**config.mk**
```make
export PLATFORM = asap7
export DESIGN_NAME = bit_serial_adder
export DESIGN_NICKNAME = d
export VERILOG_FILES = /design/src/rtl/bit_serial_adder_pkg.sv /design/src/rtl/bit_serial_adder_fa_cell.sv /design/src/rtl/bit_serial_adder.sv
export SDC_FILE = /design/constraint.sdc
export NUM_CORES = 1
export LEC_CHECK = 0
export BUFFER_PORTS_ARGS = -buffer_cell BUFx2_ASAP7_75t_R
export CORE_MARGIN = 3
export CORE_UTILIZATION = 50
export CORNER = TC
export DETAILED_ROUTE_END_ITERATION = 10
export PLACE_DENSITY_LB_ADDON = 0.12
export SLEW_MARGIN = 20
export SYNTH_ARGS = -nofsm -noshare
export SYNTH_HDL_FRONTEND = slang
export SYNTH_SLANG_ARGS = --single-unit
```
**constraint.sdc**
```tcl
# times in ps, capacitances in fF
create_clock -name clk -period 580 [get_ports clk]
set_clock_uncertainty 15 [all_clocks]
set_input_delay 116 -clock clk [delete_from_list [all_inputs] [get_ports clk]]
set_output_delay 116 -clock clk [all_outputs]
set_load 5 [all_outputs]
```
**src/rtl/bit_serial_adder_pkg.sv**
```systemverilog
// Shared definitions for the bit-serial adder: FSM state encoding and default width.
package adder_defs;

   localparam int ADD_W = 4;

   typedef enum logic [1:0] {
      ST_IDLE = 2'd0,
      ST_RUN  = 2'd1,
      ST_DONE = 2'd2
   } state_t;

endpackage

```
**src/rtl/bit_serial_adder_fa_cell.sv**
```systemverilog
// One-bit full adder; the only arithmetic in the bit-serial adder.
module fa_cell (
   input  logic a,
   input  logic b,
   input  logic ci,
   output logic s,
   output logic co
);

   assign s  = a ^ b ^ ci;
   assign co = (a & b) | (ci & (a ^ b));

endmodule

```
**src/rtl/bit_serial_adder.sv**
```systemverilog
// W-bit adder that streams operands LSB-first through a single full-adder cell,
// one bit per clock, behind valid/ready handshakes on both sides.
module bit_serial_adder
   import adder_defs::*;
#(
   parameter int W     = ADD_W,
   parameter int CNT_W = ($clog2(W) > 0) ? $clog2(W) : 1
) (
   input  logic         clk,
   input  logic         rst_n,
   input  logic         in_valid,
   output logic         in_ready,
   input  logic [W-1:0] a,
   input  logic [W-1:0] b,
   input  logic         cin,
   output logic         out_valid,
   input  logic         out_ready,
   output logic [W-1:0] sum,
   output logic         cout,
   output logic         busy
);

   localparam logic [CNT_W-1:0] CNT_LAST = CNT_W'(W - 1);

   state_t           state, state_nxt;
   logic [W-1:0]     a_sr, b_sr, sum_sr, sum_nxt;
   logic             c_q;
   logic [CNT_W-1:0] cnt;
   logic             s, co;

   fa_cell u_fa (
      .a  (a_sr[0]),
      .b  (b_sr[0]),
      .ci (c_q),
      .s  (s),
      .co (co)
   );

   always_ff @(posedge clk or negedge rst_n) begin
      if (!rst_n) state <= ST_IDLE;
      else        state <= state_nxt;
   end

   always_comb begin
      state_nxt = state;
      case (state)
         ST_IDLE: if (in_valid)        state_nxt = ST_RUN;
         ST_RUN:  if (cnt == CNT_LAST) state_nxt = ST_DONE;
         ST_DONE: if (out_ready)       state_nxt = ST_IDLE;
         default:                      state_nxt = ST_IDLE;
      endcase
      // New sum bit enters at the MSB so that after W shifts bit 0 sits at the LSB.
      sum_nxt        = sum_sr >> 1;
      sum_nxt[W-1]   = s;
   end

   always_ff @(posedge clk or negedge rst_n) begin
      if (!rst_n) begin
         a_sr   <= '0;
         b_sr   <= '0;
         sum_sr <= '0;
         c_q    <= 1'b0;
         cnt    <= '0;
      end else begin
         case (state)
            ST_IDLE: if (in_valid) begin
               a_sr   <= a;
               b_sr   <= b;
               c_q    <= cin;
               sum_sr <= '0;
               cnt    <= '0;
            end
            ST_RUN: begin
               a_sr   <= a_sr >> 1;
               b_sr   <= b_sr >> 1;
               sum_sr <= sum_nxt;
               c_q    <= co;
               cnt    <= cnt + 1'b1;
            end
            default: ;
         endcase
      end
   end

   assign in_ready  = (state == ST_IDLE);
   assign busy      = (state == ST_RUN);
   assign out_valid = (state == ST_DONE);
   assign sum       = sum_sr;
   assign cout      = c_q;

endmodule

```
==> results of run 1 <==
[flip-flops by register name, summed over array words and instances, names as in the netlist]
signal  flops
a_sr        4
sum         4
cout        1
b_sr        4
state       2
cnt         2
[stage by stage]
stage	instances	setup WS, ps	power (mW)
6_report	154	193.7	0.1760
5_1_grt	154	182.0	0.1831
4_1_cts	154	193.9	0.1769
3_5_place_dp	150	248.7	0.1599
3_3_place_gp	150	252.0	0.1585
2_1_floorplan	101	314.2	0.1499
[kinds of logic after synthesis]
family	share of synthesized area, %
other cells	0.3394
flops	50.00
simple gates	13.57
buf+inv	12.44
compound gates	22.06
fa+ha+maj	1.584
[worst max-delay path, stage by stage (launching register included)]
cell         delay, ps
DFFASRHQNx1         96
INVx2               33
AND2x2              42
BUFx2               37
[synth_stat cells]
master | count | area, µm²
OA211x2 | 1 | 0.1166
AOI211x1 | 1 | 0.1750
INVx2 | 1 | 0.05832
AO32x1 | 6 | 0.6998
AND2x6 | 1 | 0.1750
AO21x2 | 1 | 0.1021
BUFx6f | 2 | 0.2916
AND2x2 | 4 | 0.3499
BUFx3 | 2 | 0.1750
FAx1 | 1 | 0.2041
AO21x1 | 1 | 0.08748
TIEHIx1 | 1 | 0.04374
AND3x1 | 13 | 1.137
AO221x2 | 4 | 0.6415
AOI221x1 | 5 | 1.021
DFFASRHQNx1 | 17 | 6.444
OR3x1 | 1 | 0.08748
INVx1 | 22 | 0.9623
BUFx4f | 1 | 0.1166
[worst max-delay path by stage]
stage | to | cells after the start
floorplan | busy | 3
global placement | busy | 3
detailed placement | busy | 3
CTS | busy | 3
global route | busy | 3
finish | busy | 3
[cell usage in the layout (no fill, tap or decap), types with 4 or more instances in the layout]
master       instances
INVx1               22
AO32x1               6
DFFASRHQNx1         17
AOI221x1             5
AO221x2              4
BUFx2               24
AND3x1              13
TIEHIx1             17
AND2x2               4
[per-layer routing]
metal	up-vias	routed length [µm]	share of wire [%]
M2	489	92	34
M5	0	33	12
M4	15	40	15
M1	341	-	-
M6	0	0	0
M7	-	0	0
M3	75	101	38
[power breakdown]
part           internal, mW  total, mW  switching (mW)
clock               0.00703     0.0174          0.0104
sequential           0.0558     0.0701          0.0143
combinational        0.0381     0.0885          0.0505
[layout make-up]
type | count | area, µm² | share of cell area (%)
clock buffer | 4 | 0.2916 | 1.852
inverter | 23 | 1.021 | 6.481
multi-input combinational | 39 | 4.797 | 30.46
sequential | 17 | 6.444 | 40.93
tap | 34 | 0.9914 | 6.296
tie | 17 | 0.7436 | 4.722
timing repair buffer | 20 | 1.458 | 9.259
==> run metrics, run 1 <==
Global Route M4 Usage=1.949%; Core Util, Final=approximately two thirds; M2 track demand over resource=5.354%; CTS Buf Count=3; CTS tree=built; Detail Route Antenna Nets=0; r2r worst-path depth=3; DR pass1 iterations=4; largest net degree at the start of global routing=18; Netlist Area Pre-Place=12.89 µm²; HP Class=register to register; Rows=17; Diodes inserted=0; DR iter-0 viols=40; reg2reg end=cnt[1]; Mean Syn Cell Area=0.1516 µm²; DRC viols=0; P&R area growth vs syn=22.17%; die height=11.08 µm; I/O pins=21; PortBufs=20; clock latency on the worst-skew pair=44 ps; crit start category=register; Setup crit start=state[0]; Worst Hold Depth=1; Post-CTS Hold Fix Bufs=0; distinct cell type count after synthesis=19; Core ar.=23.05 µm²; RSZ-0062 raised after global routing=false; Final Hold Viols=0; Crit path arrival time=255 ps; Post-DP HPWL=214.8 µm; clock transition at the registers of the reported paths=28 ps; final WL=roughly 270 µm; post-cts gate resize count=0; origin of the critical flop-to-flop path=state[1]; max_cap viols=0; yosys warns=1; gr busiest metal=M2; drt wl/cell=1.734 µm; hold_sp=b_sr[0]; Max Clock Freq=between 2 and 3 GHz; # fillers=126; final hold slack=46.20 ps; Max Slew Vio Count=0; # Post-CTS Setup Buffers=0; reg-to-reg slack, setup=~330 ps; share of cells above drive strength 1=30.00%; CP endpoint kind=output pin; Worst-Margin Slew=85.80 ps; clk sink count=17; Placed Area=approximately 15 µm²; Required @ worst endpoint=449 ps; vias per cell=5.974; run status=completed; detailed-route via count=920; Min-Delay Endpoint=b_sr[0]; CP max FO=11; relative slew slack=73.19%; clk root buf=BUFx2; Initial Util=55.92%; kind of critical path=register to output pin; final setup fails=0; Fin Setup TNS=0 ps; GRT Overall Usage=2.673%; maximum vdd drop=3.893 mV; Tcrit/Tclk final=66.60%; first-pass GRT wire length=around 410 µm; leakage=between 8 and 9 nW; vias in the first global route=848; minimum clock period=386.3 ps; synthesis-stage register bit count=17; Pwr Density=11180 mW/mm²; Post-Syn Instances=85; post-synthesis sequential area ratio=50.00%; die area=122.7 µm²; Nets=135; H-tree Lvls=1; design area=approximately 16 µm²; GRT overflow=0; maximum root-to-sink buffer count=2; Die W=between 10 and 15 µm; GP Congestion=0.4940; M3 global-route usage=3.962%
No activity file was read; power rests on OpenSTA's default activity.
==> inputs of run 2 (changes only) <==
==> constraint.sdc (replaced) <==
# times in ps, capacitances in fF
create_clock -name clk -period 359 [get_ports clk]
set_clock_uncertainty 15 [all_clocks]
set_input_delay 71.8 -clock clk [delete_from_list [all_inputs] [get_ports clk]]
set_output_delay 71.8 -clock clk [all_outputs]
set_load 5 [all_outputs]
==> run 2 against run 1 <==
Effect of this change:
- register-to-register slack got worse by 220 ps
- hold slack worse by 32 ps
- worst setup slack got worse by 160 ps
- die area is the same
- sequential power is 57% higher
- first-iteration DRC count decreased by 48%
- combinational power is 68% higher
- routed wire length rose by 5.2%
- final cell count up 0.65%
==> run metrics, run 2 (synthesis gave the netlist of run 1 again) <==
worst-path cell chain=INVx1 > AND2x2 > BUFx2 (was INVx2 > AND2x2 > BUFx2); die height=11.08 µm (unchanged); Max Clock Freq=3.101 GHz; Post-Layout Cell Count=155 (was 154); Logic pwr share=52.0% (was 50.3%); maximum root-to-sink buffer count=2 (unchanged); vias per cell=6.065 (was 5.974); PortBufs=20 (unchanged); leakage=8.916 nW (was 8.801 nW); Tcrit/Tclk final=89.83%; DR iter-0 viols=21 (was 40); kind of critical path=register to output pin (unchanged); Setup crit start=state[1] (was state[0]); clock latency on the worst-skew pair=44 ps (about the same); drt wl/cell=1.813 µm (was 1.734 µm); Max Slew Vio Count=0 (unchanged); Pwr Density=18120 mW/mm² (was 11180 mW/mm²); CP bufs+invs=2 (unchanged); RSZ-0062 raised after global routing=false (unchanged); GRT overflow=0 (unchanged); CP endpoint kind=output pin (unchanged); largest net degree at the start of global routing=18 (unchanged); most frequent cells in the layout=BUFx2, INVx1, DFFASRHQNx1, TIEHIx1, AND3x1 (unchanged); run status=completed (unchanged); reg2reg end=cnt[1] (unchanged); Seq. cell area=6.444 µm² (unchanged); maximum vdd drop=6.383 mV (was 3.893 mV); GP Congestion=0.4786 (was 0.4940); Nets=136 (was 135); Final Hold Viols=0 (unchanged); Psw=122.1 µW (was 75.12 µW); Core ar.=23.05 µm² (unchanged); first-pass GRT wire length=438 µm (was 414 µm); Diodes inserted=0 (unchanged); CTS Buf Count=3 (unchanged); # fillers=126 (unchanged); I/O pins=21 (unchanged); clk root buf=BUFx2 (unchanged); final hold slack=14.44 ps (was 46.20 ps); final WL=281 µm (was 267 µm); Required @ worst endpoint=272 ps (was 449 ps); internal power=164.8 µW (was 100.9 µW); Post-DP HPWL=224.9 µm (was 214.8 µm); P&R area growth vs syn=22.85% (was 22.17%); GRT Overall Usage=2.795% (was 2.673%); clock transition at the registers of the reported paths=28 ps (about the same); vias in the first global route=867 (was 848); CP max stage delay=95 ps (was 96 ps); part of the power in registers=38.3% (was 39.8%); Worst-Margin Slew=81.82 ps (was 85.80 ps); die area=122.7 µm² (unchanged); Multi-input gate area=4.797 µm² (unchanged); origin of the critical flop-to-flop path=state[1] (unchanged); commonest non-fill, non-tap cell in the layout=BUFx2 (unchanged); post-cts gate resize count=0 (unchanged); Rows=17 (unchanged); DR pass1 iterations=4 (unchanged); final setup fails=0 (unchanged); max_cap viols=0 (unchanged); reg-to-reg slack, setup=113 ps (was 334 ps); DRC viols=0 (unchanged); # Post-CTS Setup Buffers=0 (unchanged); critical path's top delay family=flip-flops (unchanged); Initial Util=55.92% (unchanged); crit start category=register (unchanged); clock share of power=9.7% (was 9.9%); clk sink count=17 (unchanged); HP Class=input pin to asynchronous set/reset pin (was register to register); placed cell count=151 (was 150); minimum clock period=322.5 ps; Detail Route Antenna Nets=0 (unchanged); detailed-route via count=940 (was 920); r2r worst-path depth=3 (unchanged); share of cells above drive strength 1=30.58% (was 30.00%); CP max FO=12 (was 11); Fin Setup TNS=0 ps (unchanged); Crit path arrival time=236 ps (was 255 ps); relative slew slack=74.43% (was 73.19%); Die W=11.08 µm (unchanged); CTS tree=built (unchanged); Slowest cell on crit path=DFFASRHQNx1 (unchanged); H-tree Lvls=1 (unchanged); Post-CTS Hold Fix Bufs=0 (unchanged); Sw Ratio=42.57% (was 42.67%)
## run 2: cell count changes in the layout (fill, tap and decap cells not counted)
cell	previous run	this run
BUFx3	0	1
## run 2: metal layers
layer,track usage (%),wire (µm)
M2,5.490,93
M3,4.549,117
M4,1.981,39
M5,1.932,30
M6,0,0
M7,0,0
## run 2: worst max path at each step
stage,end,slack [ps],cells after the start
floorplan,busy,137,3
global placement,out_valid,95,3
detailed placement,out_valid,91,3
CTS,out_valid,36,3
global route,out_valid,28,3
finish,out_valid,37,3
## run 2: final cells by class
| type | count | area share, % |
|---|---|---|
| inverter | 23 | 6.446 |
| clock buffer | 4 | 1.842 |
| timing repair buffer | 21 | 9.761 |
| multi-input combinational | 39 | 30.29 |
| sequential | 17 | 40.70 |
| tie | 17 | 4.696 |
| tap | 34 | 6.262 |
## run 2: through the flow
step,setup slack (ps),util (%),instance area (µm²),total power [mW]
6_report,36.51,68.69,15.83,0.2869
3_3_place_gp,94.51,67.43,15.54,0.2576
4_1_cts,36.40,68.69,15.83,0.2885
5_1_grt,27.94,68.69,15.83,0.2987
2_1_floorplan,137.4,-,13.59,0.2422
3_5_place_dp,91.15,67.43,15.54,0.2613
## run 2: power by group through the flow
stage | clock [mW] | combinational, mW | sequential (mW)
5_1_grt | 0.0299 | 0.157 | 0.112
4_1_cts | 0.0283 | 0.150 | 0.110
2_1_floorplan | 0 | 0.136 | 0.106
6_report | 0.0279 | 0.149 | 0.110
3_3_place_gp | 0 | 0.147 | 0.110
3_5_place_dp | 0 | 0.149 | 0.112
## run 2: worst register-to-register path: stages, from the launching register on
cell and delay, ps:
DFFASRHQNx1 95, INVx1 38, AO21x2 43, AO221x2 41
==> inputs of run 3 (changes only) <==
==> constraint.sdc (replaced) <==
# times in ps, capacitances in fF
create_clock -name clk -period 359 [get_ports clk]
set_clock_uncertainty 15 [all_clocks]
set_input_delay 53.85 -clock clk [delete_from_list [all_inputs] [get_ports clk]]
set_output_delay 53.85 -clock clk [all_outputs]
set_load 5 [all_outputs]
==> run 3 against run 2 <==
Effect of this change:
- largest cell class unchanged
- register-to-register slack barely moved
- hold slack got worse by 1.4 ps
- design area barely moved
- critical path type unchanged
==> run metrics, run 3 (synthesis gave the netlist of run 1 again) <==
drt wl/cell=1.684 µm (was 1.813 µm); vias in the first global route=816 (was 867); Setup crit start=state[0] (was state[1]); Max Clock Freq=3.098 GHz (was 3.101 GHz); DR iter-0 viols=18 (was 21); DR pass1 iterations=2 (was 4); clk sink count=17 (unchanged); reg-to-reg slack, setup=113 ps (about the same); die height=11.08 µm (unchanged); Pwr Density=17860 mW/mm² (was 18120 mW/mm²); CP max FO=11 (was 12); Worst-Margin Slew=85.83 ps (was 81.82 ps); HP Class=input pin to asynchronous set/reset pin (unchanged); GRT overflow=0 (unchanged); max_cap viols=0 (unchanged); minimum clock period=322.8 ps (was 322.5 ps); Final Hold Viols=0 (unchanged); DR WL M3=100 µm (was 117 µm); kind of critical path=register to output pin (unchanged); CP endpoint kind=output pin (unchanged); crit start category=register (unchanged); wl on M2=88 µm (was 93 µm); H-tree Lvls=1 (unchanged); maximum vdd drop=6.967 mV (was 6.383 mV); GRT Overall Usage=2.617% (was 2.795%); clock transition at the registers of the reported paths=28 ps (about the same); Post-DP HPWL=208.1 µm (was 224.9 µm); CP max stage delay=96 ps (was 95 ps); relative slew slack=73.18% (was 74.43%); leakage=8.869 nW (was 8.916 nW); detailed-route via count=898 (was 940); Die W=11.08 µm (unchanged); die area=122.7 µm² (unchanged); M4 wire length=44 µm (was 39 µm); Fin Setup TNS=0 ps (unchanged); design area=15.82 µm² (was 15.83 µm²); # fillers=121 (was 126); share of cells above drive strength 1=30.58% (unchanged); Tcrit/Tclk final=89.91% (was 89.83%); largest net degree at the start of global routing=18 (unchanged); Nets=136 (unchanged); CTS tree=built (unchanged); top layer in use=M5 (unchanged); most frequent cells in the layout=BUFx2, INVx1, DFFASRHQNx1, TIEHIx1, AND3x1 (unchanged); P&R area growth vs syn=22.73% (was 22.85%); maximum root-to-sink buffer count=2 (unchanged); run status=completed (unchanged); Max Slew Vio Count=0 (unchanged); post-cts gate resize count=0 (unchanged); total power=282.5 µW (was 286.9 µW); CTS Buf Count=3 (unchanged); Slowest cell on crit path=DFFASRHQNx1 (unchanged); CP bufs+invs=2 (unchanged); Diodes inserted=0 (unchanged); Placed Area=15.45 µm² (was 15.54 µm²); clk root buf=BUFx2 (unchanged); vias per cell=5.794 (was 6.065); Crit path arrival time=254 ps (was 236 ps); GP Congestion=0.4795 (was 0.4786); PortBufs=20 (unchanged); number of cells on the critical path=3 (unchanged); final WL=261 µm (was 281 µm); origin of the critical flop-to-flop path=state[1] (unchanged); critical path's top delay family=flip-flops (unchanged); DRC viols=0 (unchanged); reg2reg end=b_sr[2] (was cnt[1]); # Post-CTS Setup Buffers=0 (unchanged); RSZ-0062 raised after global routing=false (unchanged); clock latency on the worst-skew pair=44 ps (about the same); commonest non-fill, non-tap cell in the layout=BUFx2 (unchanged); r2r worst-path depth=3 (unchanged); first-pass GRT wire length=403 µm (was 438 µm); Detail Route Antenna Nets=0 (unchanged); Core ar.=23.05 µm² (unchanged); Rows=17 (unchanged); Required @ worst endpoint=290 ps (was 272 ps); worst-path cell chain=INVx2 > AND2x2 > BUFx2 (was INVx1 > AND2x2 > BUFx2); I/O pins=21 (unchanged); final setup fails=0 (unchanged); Initial Util=55.92% (unchanged); crit path to=busy (was out_valid)
==> run 3: timing repair <==
action                     in CTS  in global routing
setup endpoints to repair       0                  0
hold buffers                    1                  0
hold endpoints to repair       17                  0
==> run 3: final cells by class <==
| cell class | instances | area (µm²) | area share, % |
|---|---|---|---|
| tie cells | 17 | 0.7436 | 4.700 |
| well taps | 34 | 0.9914 | 6.267 |
| multi-input cells | 39 | 4.797 | 30.32 |
| clock buffers | 4 | 0.2916 | 1.843 |
| inverters | 23 | 1.021 | 6.452 |
| repair buffers | 21 | 1.531 | 9.677 |
| flip-flops and latches | 17 | 6.444 | 40.74 |
==> run 3: how the worst min path moves through the flow <==
stage	endpoint	start	slack, ps
2_1_floorplan	a_sr[0]	rst_n	18
3_3_place_gp	a_sr[0]	a_sr[0]	47
3_5_place_dp	b_sr[0]	b_sr[0]	47
4_1_cts	b_sr[0]	rst_n	13
5_1_grt	sum[1]	rst_n	11
6_report	sum[1]	rst_n	13
==> run 3: metrics by stage <==
| stage | hold WS [ps] | setup slack, ps | util (%) | cells |
|---|---|---|---|---|
| 2_1_floorplan | 17.69 | 138.2 | - | 101 |
| 3_3_place_gp | 46.99 | 93.38 | 67.05 | 150 |
| 3_5_place_dp | 47.47 | 89.01 | 67.05 | 150 |
| 4_1_cts | 12.84 | 34.92 | 68.63 | 155 |
| 5_1_grt | 11.35 | 24.00 | 68.63 | 155 |
| 6_report | 13.04 | 36.21 | 68.63 | 155 |
==> run 3: power breakdown <==
group,switching (mW),internal (mW),total [mW]
Combinational,0.0803,0.0616,0.142
Sequential,0.0226,0.0902,0.113
Clock,0.0165,0.0114,0.0278
==> run 3: worst reg2reg max path: cells and delay by family (launching register included) <==
kind,cells,stage delay [ps]
buffers and inverters,1,38
DFF,1,95
AOI/OAI and AO/OA,2,82
==> run 3: layer usage <==
layer / vias up / track usage (%)
M1: 343 / -
M2: 472 / 5.296
M3: 67 / 3.840
M4: 16 / 2.144
M5: 0 / 1.899
M6: 0 / 0
M7: - / 0
